<file path="src/rtl/term_budget_limiter_if.sv">
// ---------------------------------------------------------------------------
// term_budget_limiter_if
//
// Purpose: valid/ready beat bundle for one term stream, shared by the
// input and output sides of term_budget_limiter.
//
// Signals:
//   valid  beat valid (producer -> consumer)
//   ready  consumer can take the beat (consumer -> producer)
//   last   final beat of the current group
//   term   term-present bit per lane
//   sign   sign of the term per lane
//
// Modports:
//   master  producer side (drives valid/last/term/sign, samples ready)
//   slave   consumer side (samples valid/last/term/sign, drives ready)
// ---------------------------------------------------------------------------
interface term_budget_limiter_if #(
  parameter int NUM_LANES = 4
);

  logic                 valid;
  logic                 ready;
  logic                 last;
  logic [NUM_LANES-1:0] term;
  logic [NUM_LANES-1:0] sign;

  modport master (
    output valid,
    output last,
    output term,
    output sign,
    input  ready
  );

  modport slave (
    input  valid,
    input  last,
    input  term,
    input  sign,
    output ready
  );

endinterface

</file>
<file path="src/rtl/term_budget_limiter.sv">
// ---------------------------------------------------------------------------
// term_budget_limiter
//
// Purpose: bit-serial term-stream limiter placed between the term encoder
// and the bit-serial MAC array. Each accepted beat carries one term bit per
// lane; the block keeps or drops each term so that, within one group
// (framed by 'last'), no lane keeps more than LANE_BUDGET terms and/or the
// whole group keeps no more than GROUP_BUDGET terms. Lanes compete for the
// group budget in fixed priority, lane 0 first. Kept terms leave through a
// single registered output stage one cycle after acceptance; sign bits are
// zeroed wherever the term is not kept.
//
// Ports:
//   gated_clk   clock
//   reset       synchronous, active-high; discards the group in progress
//               and any held output beat
//   mode[1:0]   00 pass, 01 lane truncate, 10 group top-terms, 11 both;
//               sampled on the first accepted beat of each group
//   in_if       slave side of the input term stream (valid/ready/last/
//               term/sign)
//   out_if      master side of the output term stream
//   group_kept  kept-term count of the group in progress
//
// Optional feature (macro TERM_BUDGET_STATS_EN):
//   group_dropped  number of input terms dropped over the last completed
//                  group, saturating; loaded on each accepted last beat
//   stats_valid    one-cycle pulse coincident with the first cycle that
//                  the corresponding last beat is presented on out_if
// ---------------------------------------------------------------------------
module term_budget_limiter #(
  parameter int NUM_LANES    = 4,
  parameter int LANE_BUDGET  = 4,
  parameter int GROUP_BUDGET = 8,
  parameter int CNT_W        = 5
) (
  input  logic                         gated_clk,
  input  logic                         reset,
  input  logic [1:0]                   mode,
  term_budget_limiter_if.slave         in_if,
  term_budget_limiter_if.master        out_if,
  output logic [CNT_W-1:0]             group_kept
`ifdef TERM_BUDGET_STATS_EN
  ,
  output logic [CNT_W-1:0]             group_dropped,
  output logic                         stats_valid
`endif
);

  // Wide enough to add a full counter and a full-beat popcount without
  // wrapping, so saturation and budget comparisons are exact.
  localparam int SUM_W = CNT_W + $clog2(NUM_LANES + 1);

  localparam logic [CNT_W-1:0] CNT_MAX   = {CNT_W{1'b1}};
  localparam logic [SUM_W-1:0] CNT_MAX_W = SUM_W'(CNT_MAX);
  localparam logic [CNT_W-1:0] LANE_LIM  = CNT_W'(LANE_BUDGET);
  localparam logic [SUM_W-1:0] GROUP_LIM = SUM_W'(GROUP_BUDGET);

  // Group framing: IDLE means the next accepted beat opens a new group and
  // samples the mode input; ACTIVE means a group is open and the latched
  // mode governs.
  typedef enum logic {
    GRP_IDLE   = 1'b0,
    GRP_ACTIVE = 1'b1
  } grp_state_e;

  grp_state_e           grp_state_q, grp_state_d;
  logic [1:0]           mode_q, mode_d;
  logic [CNT_W-1:0]     lane_cnt_q [NUM_LANES];
  logic [CNT_W-1:0]     lane_cnt_d [NUM_LANES];
  logic [CNT_W-1:0]     group_kept_q, group_kept_d;

  logic                 out_valid_q, out_valid_d;
  logic                 out_last_q, out_last_d;
  logic [NUM_LANES-1:0] out_term_q, out_term_d;
  logic [NUM_LANES-1:0] out_sign_q, out_sign_d;

`ifdef TERM_BUDGET_STATS_EN
  logic [CNT_W-1:0]     drop_acc_q, drop_acc_d;
  logic [CNT_W-1:0]     group_dropped_q, group_dropped_d;
  logic                 stats_valid_q, stats_valid_d;
  logic [SUM_W-1:0]     drop_cnt;
  logic [SUM_W-1:0]     drop_total;
`endif

  logic                 in_ready;
  logic                 accept;
  logic [1:0]           eff_mode;
  logic [NUM_LANES-1:0] lane_pass;
  logic [NUM_LANES-1:0] kept;
  logic [SUM_W-1:0]     kept_cnt;
  logic [SUM_W-1:0]     group_base;
  logic [SUM_W-1:0]     group_sum;

  // The single output register can take a new beat whenever it is empty
  // or is being drained this cycle; in_valid never reaches out_valid
  // combinationally.
  assign in_ready    = !out_valid_q || out_if.ready;
  assign accept      = in_if.valid && in_ready;
  assign in_if.ready = in_ready;

  assign out_if.valid = out_valid_q;
  assign out_if.last  = out_last_q;
  assign out_if.term  = out_term_q;
  assign out_if.sign  = out_sign_q;
  assign group_kept   = group_kept_q;

`ifdef TERM_BUDGET_STATS_EN
  assign group_dropped = group_dropped_q;
  assign stats_valid   = stats_valid_q;
`endif

  // Keep/drop decision for the beat currently on the input. The first
  // beat of a group is judged with the live mode input, because that is
  // the beat that latches it. Lanes are walked from lane 0 upward and the
  // running kept count is added to the group total, which gives lower
  // lanes priority for whatever group budget is left.
  always_comb begin
    eff_mode   = (grp_state_q == GRP_IDLE) ? mode : mode_q;
    lane_pass  = '0;
    kept       = '0;
    kept_cnt   = '0;
    group_base = SUM_W'(group_kept_q);
    for (int i = 0; i < NUM_LANES; i++) begin
      lane_pass[i] = in_if.term[i] &&
                     (!eff_mode[0] || (lane_cnt_q[i] < LANE_LIM));
      if (lane_pass[i] &&
          (!eff_mode[1] || ((group_base + kept_cnt) < GROUP_LIM))) begin
        kept[i] = 1'b1;
      end
      kept_cnt = kept_cnt + SUM_W'(kept[i]);
    end
    group_sum = group_base + kept_cnt;
  end

`ifdef TERM_BUDGET_STATS_EN
  // Terms that arrived but were not kept, and the running group total
  // including this beat, clamped later to the counter range.
  always_comb begin
    drop_cnt = '0;
    for (int i = 0; i < NUM_LANES; i++) begin
      drop_cnt = drop_cnt + SUM_W'(in_if.term[i] && !kept[i]);
    end
    drop_total = SUM_W'(drop_acc_q) + drop_cnt;
  end
`endif

  // Group bookkeeping. Nothing moves without an accepted beat. An accepted
  // last beat closes the group, so every counter returns to zero and the
  // following beat re-samples the mode. Counters saturate rather than
  // wrap; in the budgeted modes they never get near the limit anyway.
  always_comb begin
    grp_state_d  = grp_state_q;
    mode_d       = mode_q;
    lane_cnt_d   = lane_cnt_q;
    group_kept_d = group_kept_q;
    if (accept) begin
      mode_d = eff_mode;
      if (in_if.last) begin
        grp_state_d  = GRP_IDLE;
        group_kept_d = '0;
        for (int i = 0; i < NUM_LANES; i++) begin
          lane_cnt_d[i] = '0;
        end
      end else begin
        grp_state_d  = GRP_ACTIVE;
        group_kept_d = (group_sum > CNT_MAX_W) ? CNT_MAX
                                               : group_sum[CNT_W-1:0];
        for (int i = 0; i < NUM_LANES; i++) begin
          if (kept[i] && (lane_cnt_q[i] != CNT_MAX)) begin
            lane_cnt_d[i] = lane_cnt_q[i] + CNT_W'(1);
          end
        end
      end
    end
  end

  // Output stage. An accepted beat loads the register; otherwise the
  // register holds, and only the valid flag drops once downstream has
  // taken the beat. Sign bits are masked by the kept term in every mode.
  always_comb begin
    out_valid_d = out_valid_q;
    out_last_d  = out_last_q;
    out_term_d  = out_term_q;
    out_sign_d  = out_sign_q;
    if (accept) begin
      out_valid_d = 1'b1;
      out_last_d  = in_if.last;
      out_term_d  = kept;
      out_sign_d  = in_if.sign & kept;
    end else if (out_if.ready) begin
      out_valid_d = 1'b0;
    end
  end

`ifdef TERM_BUDGET_STATS_EN
  // Dropped-term statistics. The accumulator covers the open group; the
  // reported value is loaded when the group's last beat is accepted, and
  // the pulse lines up with that beat's first cycle on the output.
  always_comb begin
    drop_acc_d      = drop_acc_q;
    group_dropped_d = group_dropped_q;
    stats_valid_d   = 1'b0;
    if (accept) begin
      if (in_if.last) begin
        drop_acc_d      = '0;
        group_dropped_d = (drop_total > CNT_MAX_W) ? CNT_MAX
                                                   : drop_total[CNT_W-1:0];
        stats_valid_d   = 1'b1;
      end else begin
        drop_acc_d = (drop_total > CNT_MAX_W) ? CNT_MAX
                                              : drop_total[CNT_W-1:0];
      end
    end
  end
`endif

  // All state of the block lives here; reset throws away the open group
  // and any beat still waiting in the output register.
  always_ff @(posedge gated_clk) begin
    if (reset) begin
      grp_state_q  <= GRP_IDLE;
      mode_q       <= 2'b00;
      group_kept_q <= '0;
      for (int i = 0; i < NUM_LANES; i++) begin
        lane_cnt_q[i] <= '0;
      end
      out_valid_q  <= 1'b0;
      out_last_q   <= 1'b0;
      out_term_q   <= '0;
      out_sign_q   <= '0;
`ifdef TERM_BUDGET_STATS_EN
      drop_acc_q      <= '0;
      group_dropped_q <= '0;
      stats_valid_q   <= 1'b0;
`endif
    end else begin
      grp_state_q  <= grp_state_d;
      mode_q       <= mode_d;
      group_kept_q <= group_kept_d;
      for (int i = 0; i < NUM_LANES; i++) begin
        lane_cnt_q[i] <= lane_cnt_d[i];
      end
      out_valid_q  <= out_valid_d;
      out_last_q   <= out_last_d;
      out_term_q   <= out_term_d;
      out_sign_q   <= out_sign_d;
`ifdef TERM_BUDGET_STATS_EN
      drop_acc_q      <= drop_acc_d;
      group_dropped_q <= group_dropped_d;
      stats_valid_q   <= stats_valid_d;
`endif
    end
  end

endmodule

</file>
<file path="src/flat_wrapper.sv">
// flat-port wrapper written by rule: the top's interface ports become plain ports
module term_budget_limiter_flat 
#(
  parameter int NUM_LANES    = 4,
  parameter int LANE_BUDGET  = 4,
  parameter int GROUP_BUDGET = 8,
  parameter int CNT_W        = 5
)
  (gated_clk, reset, mode, group_kept, in_if_valid, in_if_last, in_if_term, in_if_sign, in_if_ready, out_if_valid, out_if_last, out_if_term, out_if_sign, out_if_ready);
  term_budget_limiter_if #(.NUM_LANES(NUM_LANES)) in_if_i ();
  term_budget_limiter_if #(.NUM_LANES(NUM_LANES)) out_if_i ();
  input  logic gated_clk;
  input  logic reset;
  input  logic [1:0] mode;
  output logic [CNT_W-1:0] group_kept;
  input wire logic [$bits(in_if_i.valid)-1:0] in_if_valid;
  input wire logic [$bits(in_if_i.last)-1:0] in_if_last;
  input wire logic [$bits(in_if_i.term)-1:0] in_if_term;
  input wire logic [$bits(in_if_i.sign)-1:0] in_if_sign;
  output wire logic [$bits(in_if_i.ready)-1:0] in_if_ready;
  output wire logic [$bits(out_if_i.valid)-1:0] out_if_valid;
  output wire logic [$bits(out_if_i.last)-1:0] out_if_last;
  output wire logic [$bits(out_if_i.term)-1:0] out_if_term;
  output wire logic [$bits(out_if_i.sign)-1:0] out_if_sign;
  input wire logic [$bits(out_if_i.ready)-1:0] out_if_ready;
  assign in_if_i.valid = in_if_valid;
  assign in_if_i.last = in_if_last;
  assign in_if_i.term = in_if_term;
  assign in_if_i.sign = in_if_sign;
  assign in_if_ready = in_if_i.ready;
  assign out_if_valid = out_if_i.valid;
  assign out_if_last = out_if_i.last;
  assign out_if_term = out_if_i.term;
  assign out_if_sign = out_if_i.sign;
  assign out_if_i.ready = out_if_ready;
  term_budget_limiter #(.NUM_LANES(NUM_LANES), .LANE_BUDGET(LANE_BUDGET), .GROUP_BUDGET(GROUP_BUDGET), .CNT_W(CNT_W)) u_core (.gated_clk(gated_clk), .reset(reset), .mode(mode), .in_if(in_if_i), .out_if(out_if_i), .group_kept(group_kept));
endmodule
</file>
<file path="config.mk">
export PLATFORM = asap7
export DESIGN_NAME = term_budget_limiter_flat
export DESIGN_NICKNAME = d
export VERILOG_FILES = /design/src/rtl/term_budget_limiter_if.sv /design/src/rtl/term_budget_limiter.sv /design/src/flat_wrapper.sv
export SDC_FILE = /design/constraint.sdc
export NUM_CORES = 1
export LEC_CHECK = 0
export CORE_MARGIN = 0.5
export CORE_UTILIZATION = 58
export CORNER = BC
export CTS_CLUSTER_SIZE = 14
export DETAILED_ROUTE_END_ITERATION = 8
export DONT_BUFFER_PORTS = 1
export PLACE_DENSITY = 0.76
export RECOVER_POWER = 50
export SYNTH_ARGS = -nofsm -noshare
export SYNTH_HDL_FRONTEND = slang
export SYNTH_SLANG_ARGS = --single-unit
</file>
<file path="constraint.sdc">
# times in ps, capacitances in fF
create_clock -name gated_clk -period 620 [get_ports gated_clk]
set_input_delay 124 -clock gated_clk [delete_from_list [all_inputs] [get_ports gated_clk]]
set_output_delay 124 -clock gated_clk [all_outputs]
set_load 2 [all_outputs]
</file>
Word-level counts from Yosys, hierarchy flattened --
Index checks and enable logic that the tools add are counted. W data, S select, Z words.
Word-level totals: bits in registers 38, bits of input ports 15, output and inout bits 16, word-level logic and storage cells 85
Cells by class: add/subtract/negate cells 11, magnitude comparators 9, equal/unequal tests 4, multiplexer cells 15, bitwise logic cells 1, reductions and logical operators 34
Operators by type and width (count):
- $mux W5 | 6
- $add A5 B8 Y8 | 3
- $lt A8 B4 Y1 const B | 3
- $add A5 B1 Y5 const B | 4
- $lt A5 B3 Y1 const B | 4
- $mux W20 | 1
- $ne A5 B5 Y1 const B | 4
- $add A8 B1 Y8 | 2
- $logic_and A1 B1 Y1 | 13
- $reduce_bool A2 Y1 | 5
- $logic_or A1 B1 Y1 | 9
- $gt A8 B5 Y1 const B | 1
- $reduce_and A2 Y1 | 4
- $mux W1 | 7
- $add A5 B1 Y6 | 1
- $lt A5 B4 Y1 const B | 1
- $and A4 B4 Y4 | 1
- $logic_not A1 Y1 | 3
- $add A1 B1 Y2 | 1
- $mux W2 | 1

Logic depth before layout (Yosys ltp) --
Gate-level depths: netlist of run 1.
word-level depth 28, gate-level depth with buffers 14, depth with buffers taken out 13

Least setup slack after synthesis of run 1 --
No wires, ideal clock.
path type input to register, start point in mode[1], end point reg u_core.group_kept_q[2], in the netlist u_core.group_kept[2], library setup time 15.2 ps, arrival time 351.5 ps, data required time 604.8 ps, slack 253.3 ps, stages on the path 11, cells stage by stage NAND2x1 > AO22x2 > OA211x2 > OA211x2 > AO21x1 > AND2x2 > FAx1 > OA21x2 > OA211x2 > OA21x2 > OA211x2
On the way: cells in the longest elaborated chain, start to end 27
Ends and longest elaborated chain:
- start: declaration | line flat_wrapper.sv:14 | input logic [1:0] mode;
- $mux W2 * | line term_budget_limiter.sv:118 | eff_mode = (grp_state_q == GRP_IDLE) ? mode : mode_q;
- $logic_not A1 Y1 * | line term_budget_limiter.sv:127 | (!eff_mode[1] || ((group_base + kept_cnt) < GROUP_LIM))) begin
- $logic_or A1 B1 Y1 | line term_budget_limiter.sv:127
- $logic_and A1 B1 Y1 | line term_budget_limiter.sv:126 | if (lane_pass[i] &&
- $mux W1 | line term_budget_limiter.sv:126
- $add A5 B1 Y6 | line term_budget_limiter.sv:127
- $lt A8 B4 Y1 | line term_budget_limiter.sv:127
- $logic_or A1 B1 Y1 | line term_budget_limiter.sv:127
- (+11 left out)
- $logic_or A1 B1 Y1 | line term_budget_limiter.sv:127
- $logic_and A1 B1 Y1 | line term_budget_limiter.sv:126
- $mux W1 | line term_budget_limiter.sv:126
- $add A8 B1 Y8 * | line term_budget_limiter.sv:130 | kept_cnt = kept_cnt + SUM_W'(kept[i]);
- $add A5 B8 Y8 * | line term_budget_limiter.sv:132 | group_sum = group_base + kept_cnt;
- $gt A8 B5 Y1 | line term_budget_limiter.sv:166 | group_kept_d = (group_sum > CNT_MAX_W) ? CNT_MAX
- $mux W5 * | line term_budget_limiter.sv:166
- $mux W5 * | line term_budget_limiter.sv:158 | if (in_if.last) begin
- end signal: assignment | line term_budget_limiter.sv:239 | group_kept_q <= group_kept_d;
- end: declaration | line term_budget_limiter.sv:70 | logic [CNT_W-1:0] group_kept_q, group_kept_d;
Every way passes the cells marked *; elsewhere a longest branch is shown, timed or not. A chain may end at the register's enable or synchronous reset.

Worst setup path in the final report of run 1 --
Ends and elaborated chain as after synthesis.

==> impl_metrics.py, run 1 <==
metrics = {
    "grt": {
        "grt_pass1_wl_um": 901,
        "grt_max_degree": 22,
        "grt_pass1_vias": 1915,
        "track_usage_pct": 10.5,
        "grt-ovfl-total": 0,
    },
    "synth": {
        "syn_inst": 256,
        "synth-compound-area-share_pct": 27.6,
        "avgSynthCellArea_um2": 0.126,
        "synth_commonest_cells": "38 x DFFHQNx1, 31 x INVx1, 18 x AND2x2, 17 x AND3x1, 17 x AO21x1",
        "synth-simple-area-share_pct": 27.6,
        "yosysUniqueCellTypes": 40,
        "synth_nets": 273,
        "ys_async_sr_fraction_pct": 0,
        "synth_top_cell_area_share_pct": 34.4,
        "ys_top_cells_by_area": "DFFHQNx1 34%, OA211x2 5.1%, OA21x2 5.1%",
        "yosysMostFrequentCell": "DFFHQNx1",
        "yosys_register_bits": 38,
        "yosysTopAreaCell": "DFFHQNx1",
        "netlist_area_um2": 32.2,
        "ys.flop_type": "DFFHQNx1",
        "synth.yosys.warnings": 1,
        "synthXorXnorAreaFrac_pct": 1.54,
        "synth_comb_area_leader": "simple AND/OR/NAND/NOR gates",
        "synth_seq_area_share_pct": 34.4,
        "synth-adder-area-share_pct": 1.67,
    },
    "die": {
        "die_y_um": 8.46,
        "die_area_um2": 71.5,
        "ios": 31,
        "die_x_um": 8.46,
        "rows": 27,
        "coreArea_um2": 53.9,
        "initial_core_util_pct": 59.8,
    },
    "final_layout": {
        "fill_cells": 294,
        "drive_above_1_share_pct": 28.1,
        "design_area_um2": 34.0,
        "antenna_cells": 0,
        "layout.nets": 269,
        "seq_area_um2": 11.1,
        "fin_cells": 307,
        "multi_input_area_um2": 18.8,
        "area_growth_pct": 5.47,
    },
    "sta": {
        "fin_skew_ps": 4.13,
        "holdWs_ps": 40.3,
        "slew_headroom_pct": 69.0,
        "slew_violations": 0,
        "finalHoldViolCount": 0,
        "post-route-period-util_pct": 55.4,
        "fin_crit_ps": 344,
        "setup_viol": 0,
        "max_freq_mhz": 2910,
        "tns_ps": 0,
        "worst_slew_pin_slew_ps": 99.1,
        "rsz0062_at_grt": "no",
    },
    "worst_hold_path": {
        "hold_start": "u_core.lane_cnt_q[9]$_SDFFE_PP0P_",
        "min_delay_path_depth": 1,
        "hold_class": "register to register",
        "hold_end": "u_core.lane_cnt_q[9]$_SDFFE_PP0P_",
    },
    "power_and_ir_drop": {
        "leakagePower_uw": 0.0206,
        "ir_drop_uv": 2270,
        "p_per_area_mw_per_mm2": 6190,
    },
    "clock_tree": {
        "cts.path.max_buffers": 2,
        "cts-buffers-inserted": 5,
        "clk_latency_ps": 40,
        "cts_setup_buffers": 0,
        "cts_resized": 0,
        "cts_tree": "done",
        "clock-sinks": 38,
        "cts_root_buf": "BUFx2",
        "cts.htree.levels": 2,
        "clkTransAtPathRegs_ps": 26,
        "cts_hold_buf": 0,
    },
    "drt": {
        "first_pass_iters": 4,
        "wl_per_cell_um": 1.86,
        "vias_per_cell": 7.37,
        "vias": 2264,
        "drtIter0Drc": 28,
        "drc": 0,
        "ant_nets": 0,
        "drt-total-wl_um": 570,
    },
    "setup_path": {
        "endpoint_kind": "register",
        "worstPathBufferInverterCount": 0,
        "cp-start-kind": "input pin",
        "critical_path.max_stage_delay_ps": 40,
        "setup.worst_path.class": "input pin to register",
        "cpMostUsedCell": "OA211x2",
        "arrival_ps": 375,
        "crit_required_ps": 651,
        "reg2reg_setup_slack_ps": 284,
        "crit_chain": "NAND2x1 > AO22x1 > OA211x2 > OA211x2 > AO21x1 > AND2x2 > FAx1 > OA21x2 > OA211x2 > OA21x2 > OA211x2",
        "crit_slowest_cell": "OA211x2",
        "r2r-end": "u_core.group_kept[2]$_SDFFE_PP0P_",
        "crit_fanout": 6,
        "r2r-start": "u_core.grp_state_q$_SDFFE_PP0P_",
        "r2r_cells": 11,
        "cpLargestDelayFamily": "compound AO/OA/AOI/OAI gates",
    },
    "place": {
        "place.gp.congestion": 0.515,
        "dpl_cell_area_um2": 32.9,
        "io_buffers": 0,
        "dpl.hpwl_um": 419,
        "dp_cells": 299,
    },
    "run_status": {
        "outcome": "finished clean",
    },
    "run": {
        "max_cap_violations": 0,
    },
}
==> final cells by class <==
cell class	count	share of cell area, %
Multi-Input combinational cell	176	55.4
Sequential cell	38	32.6
Clock buffer	8	3.39
Tap cell	54	4.63
Inverter	31	3.99
==> layer usage <==
| metal | up-vias | track usage, % | routed length (µm) |
|---|---|---|---|
| M1 | 880 | - | - |
| M2 | 1197 | 26.3 | 216 |
| M3 | 164 | 18.5 | 251 |
| M4 | 23 | 3.43 | 84 |
| M5 | 0 | 3.40 | 19 |
| M6 | 0 | 0 | 0 |
| M7 | - | 0 | 0 |
==> stage by stage <==
step / total power [µW] / setup slack (ps) / util [%]
after detailed placement: 134 / 236 / 60.9
final: 210 / 276 / 63.0
after floorplan: 134 / 253 / -
after CTS: 211 / 282 / 63.1
after global placement: 134 / 241 / 60.9
after global routing: 215 / 271 / 63.0
==> power by group <==
group | total [µW] | internal (µW) | switching [µW]
Combinational | 31.0 | 13.7 | 17.3
Clock | 80.3 | 47.1 | 33.1
Sequential | 99.1 | 96.0 | 3.07
Total | 210 | 157 | 53.5
==> how the worst max path moves through the flow <==
| stage | start | endpoint | slack [ps] | cells after the start |
|---|---|---|---|---|
| floorplan | mode[1] | u_core.group_kept[2]$_SDFFE_PP0P_ | 253 | 11 |
| global placement | mode[1] | u_core.group_kept[1]$_SDFFE_PP0P_ | 241 | 11 |
| detailed placement | mode[1] | u_core.group_kept[1]$_SDFFE_PP0P_ | 236 | 11 |
| CTS | mode[1] | u_core.group_kept[1]$_SDFFE_PP0P_ | 282 | 11 |
| global route | mode[1] | u_core.group_kept[2]$_SDFFE_PP0P_ | 271 | 11 |
| finish | mode[1] | u_core.group_kept[2]$_SDFFE_PP0P_ | 276 | 11 |
==> kinds of logic (layout without fill, tap and decap cells) <==
logic type,Yosys count,in the layout
AO/OA/AOI/OAI,76,76
adder cells (fa/ha/maj),3,3
XOR/XNOR,3,3
AND/OR/NAND/NOR,94,94
flip-flops,38,38
buffers and inverters,42,39
==> layout by cell type (no fill, tap or decap), types with 3 or more instances in the layout <==
cell / count
OR4x1: 3
AO21x1: 17
AND3x1: 17
OA211x2: 14
OR3x1: 11
AO32x1: 3
NOR2x1: 13
NAND2x1: 13
INVx1: 31
OAI21x1: 3
NAND3x1: 3
OR2x2: 6
AOI21x1: 7
OA21x2: 16
AOI22x1: 3
AND2x2: 18
DFFHQNx1: 38
BUFx2: 5
AOI211x1: 3
==> registers in the layout, summed over array words and instances, names as in the netlist <==
name / cells
u_core.out_if.sign: 4
u_core.out_if.valid: 1
u_core.out_if.term: 4
u_core.out_if.last: 1
u_core.grp_state_q: 1
u_core.lane_cnt_q: 20
u_core.mode_q: 2
u_core.group_kept: 5
No activity file was read; power rests on OpenSTA's default activity.
==> run 2: changes to the inputs <==
==> constraint.sdc (replaced) <==
# times in ps, capacitances in fF
create_clock -name gated_clk -period 340 [get_ports gated_clk]
set_input_delay 68 -clock gated_clk [delete_from_list [all_inputs] [get_ports gated_clk]]
set_output_delay 68 -clock gated_clk [all_outputs]
set_load 2 [all_outputs]
==> impl_metrics.py, run 2 (same netlist as run 1, synthesis figures left out) <==
metrics = {
    "power_and_ir_drop": {
        "switching_power_uw": 95.7,
        "clkPwrFrac_pct": 26.8,
        "pwr-share-comb_pct": 17.6,
        "leakagePower_uw": 0.0200,
        "finalPower_uw": 325,
        "p_seq_share_pct": 55.5,
        "p_int_uw": 229,
        "switching_share_pct": 29.4,
        "p_per_area_mw_per_mm2": 9700,
        "ir_drop_uv": 2140,
    },
    "sta": {
        "fin_crit_ps": 327,
        "fin_skew_ps": 3.75,
        "tns_ps": 0,
        "setup_ws_ps": 12.5,
        "rsz0062_at_grt": "no",
        "slew_headroom_pct": 68.2,
        "post-route-period-util_pct": 96.3,
        "slew_violations": 0,
        "worst_slew_pin_slew_ps": 102,
        "setup_viol": 0,
        "holdWs_ps": 20.5,
        "finalHoldViolCount": 0,
        "max_freq_mhz": 3050,
    },
    "setup_path": {
        "crit_fanout": 6,
        "endpoint_kind": "register",
        "worstSetupStartpoint": "u_core.grp_state_q$_SDFFE_PP0P_",
        "crit_required_ps": 372,
        "r2r-start": "u_core.grp_state_q$_SDFFE_PP0P_",
        "arrival_ps": 359,
        "setup.worst_path.class": "register to register",
        "cp-start-kind": "register",
    },
    "clock_tree": {
        "cts_tree": "done",
        "cts-buffers-inserted": 5,
        "clkTransAtPathRegs_ps": 27,
        "clock-sinks": 38,
        "cts_setup_buffers": 0,
        "cts_root_buf": "BUFx2",
        "cts_resized": 0,
        "clk_latency_ps": 40,
        "cts_hold_buf": 0,
        "cts.path.max_buffers": 2,
        "cts.htree.levels": 2,
    },
    "drt": {
        "drtIter0Drc": 42,
        "first_pass_iters": 4,
        "wl_per_cell_um": 1.88,
        "drc": 0,
        "ant_nets": 0,
        "vias": 2282,
        "vias_per_cell": 7.39,
        "drt-total-wl_um": 580,
    },
    "final_layout": {
        "antenna_cells": 0,
        "final_cell_mix": "38 x DFFHQNx1, 31 x INVx1, 18 x AND2x2, 17 x AND3x1, 17 x AO21x1",
        "largest_reg_flops": 20,
        "fill_cells": 308,
        "seq_area_um2": 11.1,
        "top_register": "u_core.lane_cnt_q",
        "drive_above_1_share_pct": 29.0,
        "layout_commonest_cell": "DFFHQNx1",
        "area_growth_pct": 4.03,
        "layout.nets": 271,
        "multi_input_area_um2": 18.8,
        "post-route-util_pct": 62.2,
    },
    "die": {
        "die_area_um2": 71.5,
        "initial_core_util_pct": 59.8,
        "die_x_um": 8.46,
        "ios": 31,
        "die_y_um": 8.46,
        "rows": 27,
        "coreArea_um2": 53.9,
    },
    "worst_hold_path": {
        "hold_start": "reset",
        "hold_class": "input pin to register",
    },
    "place": {
        "place.gp.congestion": 0.516,
        "io_buffers": 0,
        "dpl_worst_slack_ps": 15.4,
        "dpl.hpwl_um": 422,
    },
    "run_status": {
        "outcome": "finished clean",
    },
    "grt": {
        "grt-ovfl-total": 0,
        "track_usage_pct": 10.9,
        "grt_pass1_wl_um": 945,
        "grt_max_degree": 22,
        "grt_pass1_vias": 2019,
    },
    "run": {
        "max_cap_violations": 0,
    },
}
run 2: cell types whose count changed in the layout (fill, tap and decap cells not counted), sizes merged:
cell  before  now
BUF        8    9
INV       31   32
run 2: stage by stage:
step	std cells	instance area, µm²
2_1_floorplan	256	32.2
3_3_place_gp	301	33.0
3_5_place_dp	301	33.0
4_1_cts	309	33.6
5_1_grt	309	33.5
6_report	309	33.5
run 2: worst paths after layout:
kind / to / slack [ps] / cells past startpoint
worst max-delay path: u_core.group_kept[2]$_SDFFE_PP0P_ / 13 / 11
worst min-delay path: u_core.out_if.valid$_SDFFE_PP0P_ / 20 / 1
worst max register to register: u_core.group_kept[2]$_SDFFE_PP0P_ / 13 / 11
worst min register to register: u_core.lane_cnt_q[9]$_SDFFE_PP0P_ / 40 / 1
run 2: power by group through the flow:
stage          registers (µW)  clock network, µW  logic (µW)
2_1_floorplan             186                  0        57.9
3_3_place_gp              187                  0        56.9
3_5_place_dp              187                  0        57.4
4_1_cts                   181               87.8        57.6
5_1_grt                   181               93.0        59.8
6_report                  181               87.3        57.2
run 2: layer usage:
layer | up-vias | wire length [µm] | GRT usage (%)
M1 | 884 | - | -
M2 | 1245 | 229 | 26.8
M3 | 138 | 271 | 20.5
M4 | 15 | 66 | 3.37
M5 | 0 | 12 | 2.77
M6 | 0 | 0 | 0
M7 | - | 0 | 0
run 2: final cells by class:
cell class,count,area share [%]
Clock buffer,7,1.52
Sequential cell,38,33.0
Timing Repair Buffer,2,0.435
Multi-Input combinational cell,176,56.0
Inverter,31,4.04
Tap cell,54,4.70
Clock inverter,1,0.217
run 2: worst max-delay path: stages (launching register included):
cell and delay (ps):
DFFHQNx1 57, OR2x4 31, AO22x2 26, OA211x2 36
OA211x2 30, AO21x1 16, AND2x2 15, FAx1 22
OA21x2 27, OA211x2 23, OA21x2 17, OA211x2 18
==> run 3: changes to the inputs <==
--- a/config.mk
+++ b/config.mk
@@ -11,7 +11,7 @@
 export CTS_CLUSTER_SIZE = 14
 export DETAILED_ROUTE_END_ITERATION = 8
 export DONT_BUFFER_PORTS = 1
-export PLACE_DENSITY = 0.76
+export PLACE_DENSITY = 0.8
 export RECOVER_POWER = 50
 export SYNTH_ARGS = -nofsm -noshare
 export SYNTH_HDL_FRONTEND = slang
==> impl_metrics.py, run 3 (same netlist as run 1, synthesis figures left out) <==
metrics = {
    "power_and_ir_drop": {
        "clkPwrFrac_pct": 38.0,
        "p_per_area_mw_per_mm2": 11300,
        "pwr-share-comb_pct": 14.9,
        "p_int_uw": 286,
        "switching_share_pct": 25.3,
        "p_seq_share_pct": 47.1,
        "switching_power_uw": 97.0,
        "finalPower_uw": 383,
        "leakagePower_uw": 0.0206,
        "ir_drop_uv": 3420,
    },
    "run_status": {
        "outcome": "finished clean",
    },
    "drt": {
        "vias": 2255,
        "ant_nets": 0,
        "vias_per_cell": 7.32,
        "drc": 0,
        "drtIter0Drc": 49,
        "wl_per_cell_um": 1.87,
        "first_pass_iters": 3,
        "drt-total-wl_um": 577,
    },
    "sta": {
        "fin_skew_ps": 4.03,
        "tns_ps": 0,
        "max_freq_mhz": 3080,
        "worst_slew_pin_slew_ps": 98.9,
        "rsz0062_at_grt": "no",
        "fin_crit_ps": 324,
        "post-route-period-util_pct": 95.4,
        "setup_viol": 0,
        "slew_violations": 0,
        "slew_headroom_pct": 69.1,
        "finalHoldViolCount": 0,
    },
    "setup_path": {
        "crit_required_ps": 372,
        "endpoint_kind": "register",
        "crit_slowest_cell": "DFFHQNx1",
        "critical_path.max_stage_delay_ps": 56,
        "r2r-start": "u_core.grp_state_q$_SDFFE_PP0P_",
        "cp-start-kind": "register",
        "crit_fanout": 6,
        "arrival_ps": 356,
        "setup.worst_path.class": "register to register",
        "crit_chain": "OR2x4 > AO22x2 > OA211x2 > OA211x2 > AO21x1 > AND2x2 > FAx1 > OA21x2 > OA211x2 > OA21x2 > OA211x2",
        "cpMostUsedCell": "OA211x2",
        "worstSetupStartpoint": "u_core.grp_state_q$_SDFFE_PP0P_",
    },
    "grt": {
        "track_usage_pct": 10.9,
        "grt_max_degree": 22,
        "grt-ovfl-total": 0,
        "grt_pass1_vias": 2131,
        "grt_pass1_wl_um": 948,
    },
    "final_layout": {
        "design_area_um2": 34.0,
        "multi_input_area_um2": 18.8,
        "final_cell_mix": "38 x DFFHQNx1, 31 x INVx1, 18 x AND2x2, 17 x AND3x1, 17 x AO21x1",
        "top_register": "u_core.lane_cnt_q",
        "layout.nets": 270,
        "antenna_cells": 0,
        "fill_cells": 304,
        "drive_above_1_share_pct": 28.7,
        "seq_area_um2": 11.1,
        "largest_reg_flops": 20,
        "post-route-util_pct": 63.1,
        "layout_commonest_cell": "DFFHQNx1",
        "area_growth_pct": 5.56,
    },
    "die": {
        "rows": 27,
        "coreArea_um2": 53.9,
        "ios": 31,
        "die_y_um": 8.46,
        "die_area_um2": 71.5,
        "die_x_um": 8.46,
        "initial_core_util_pct": 59.8,
    },
    "clock_tree": {
        "clkTransAtPathRegs_ps": 27,
        "cts_hold_buf": 0,
        "cts_tree": "done",
        "cts.path.max_buffers": 2,
        "cts-buffers-inserted": 5,
        "cts_resized": 0,
        "cts_setup_buffers": 0,
        "cts.htree.levels": 2,
        "cts_root_buf": "BUFx2",
        "clock-sinks": 38,
        "clk_latency_ps": 40,
    },
    "place": {
        "place.gp.congestion": 0.515,
        "dpl.hpwl_um": 420,
        "dpl_cell_area_um2": 33.0,
        "io_buffers": 0,
    },
    "run": {
        "max_cap_violations": 0,
    },
    "worst_hold_path": {
        "hold_class": "input pin to register",
        "hold_start": "reset",
    },
}
[run 3: cell count changes in the layout (fill, tap and decap cells not counted)]
cell	change
BUFx2	-3
INVx3	-1
BUFx24	+1
BUFx4f	+1
BUFx12	+1
[run 3: worst paths after layout]
path / to / slack [ps] / cells after the start
hold / removal: u_core.out_if.valid$_SDFFE_PP0P_ / 18 / 1
hold reg to reg: u_core.lane_cnt_q[9]$_SDFFE_PP0P_ / 40 / 1
setup / recovery: u_core.group_kept[2]$_SDFFE_PP0P_ / 16 / 11
setup reg to reg: u_core.group_kept[2]$_SDFFE_PP0P_ / 16 / 11
[run 3: layout make-up]
class	instances	area share [%]
inverters	31	3.98
clock buffers	8	3.38
multi-input cells	176	55.2
repair buffers	1	0.214
well taps	54	4.63
flip-flops and latches	38	32.6
[run 3: power by group through the flow]
| stage | registers [µW] | clock network, µW | logic (µW) |
|---|---|---|---|
| after global routing | 181 | 151 | 59.5 |
| after floorplan | 186 | 0 | 57.9 |
| final | 181 | 145 | 57.0 |
| after CTS | 181 | 147 | 57.1 |
| after detailed placement | 187 | 0 | 56.9 |
| after global placement | 187 | 0 | 56.3 |
[run 3: per-layer routing]
| metal | up-vias | global-route usage [%] | wire [µm] |
|---|---|---|---|
| M3 | 133 | 21.5 | 277 |
| M6 | 0 | 0 | 0 |
| M7 | - | 0 | 0 |
| M1 | 883 | - | - |
| M2 | 1217 | 23.3 | 208 |
| M4 | 22 | 4.93 | 69 |
| M5 | 0 | 3.46 | 21 |
[run 3: worst max-delay path: cells and delay by family (launching register included)]
kind | cells | cell delay, ps
compound gates | 8 | 191
fa+ha+maj | 1 | 22
flops | 1 | 56
simple gates | 2 | 46
[run 3: stage by stage]
stage | std cells | worst slack, ps | hold WS, ps
floorplan | 256 | 29.3 | 37.5
global placement | 300 | 21.6 | 38.9
detailed placement | 300 | 18.4 | 39.2
CTS | 308 | 19.0 | 17.7
global route | 308 | 7.99 | 15.5
finish | 308 | 15.7 | 18.2
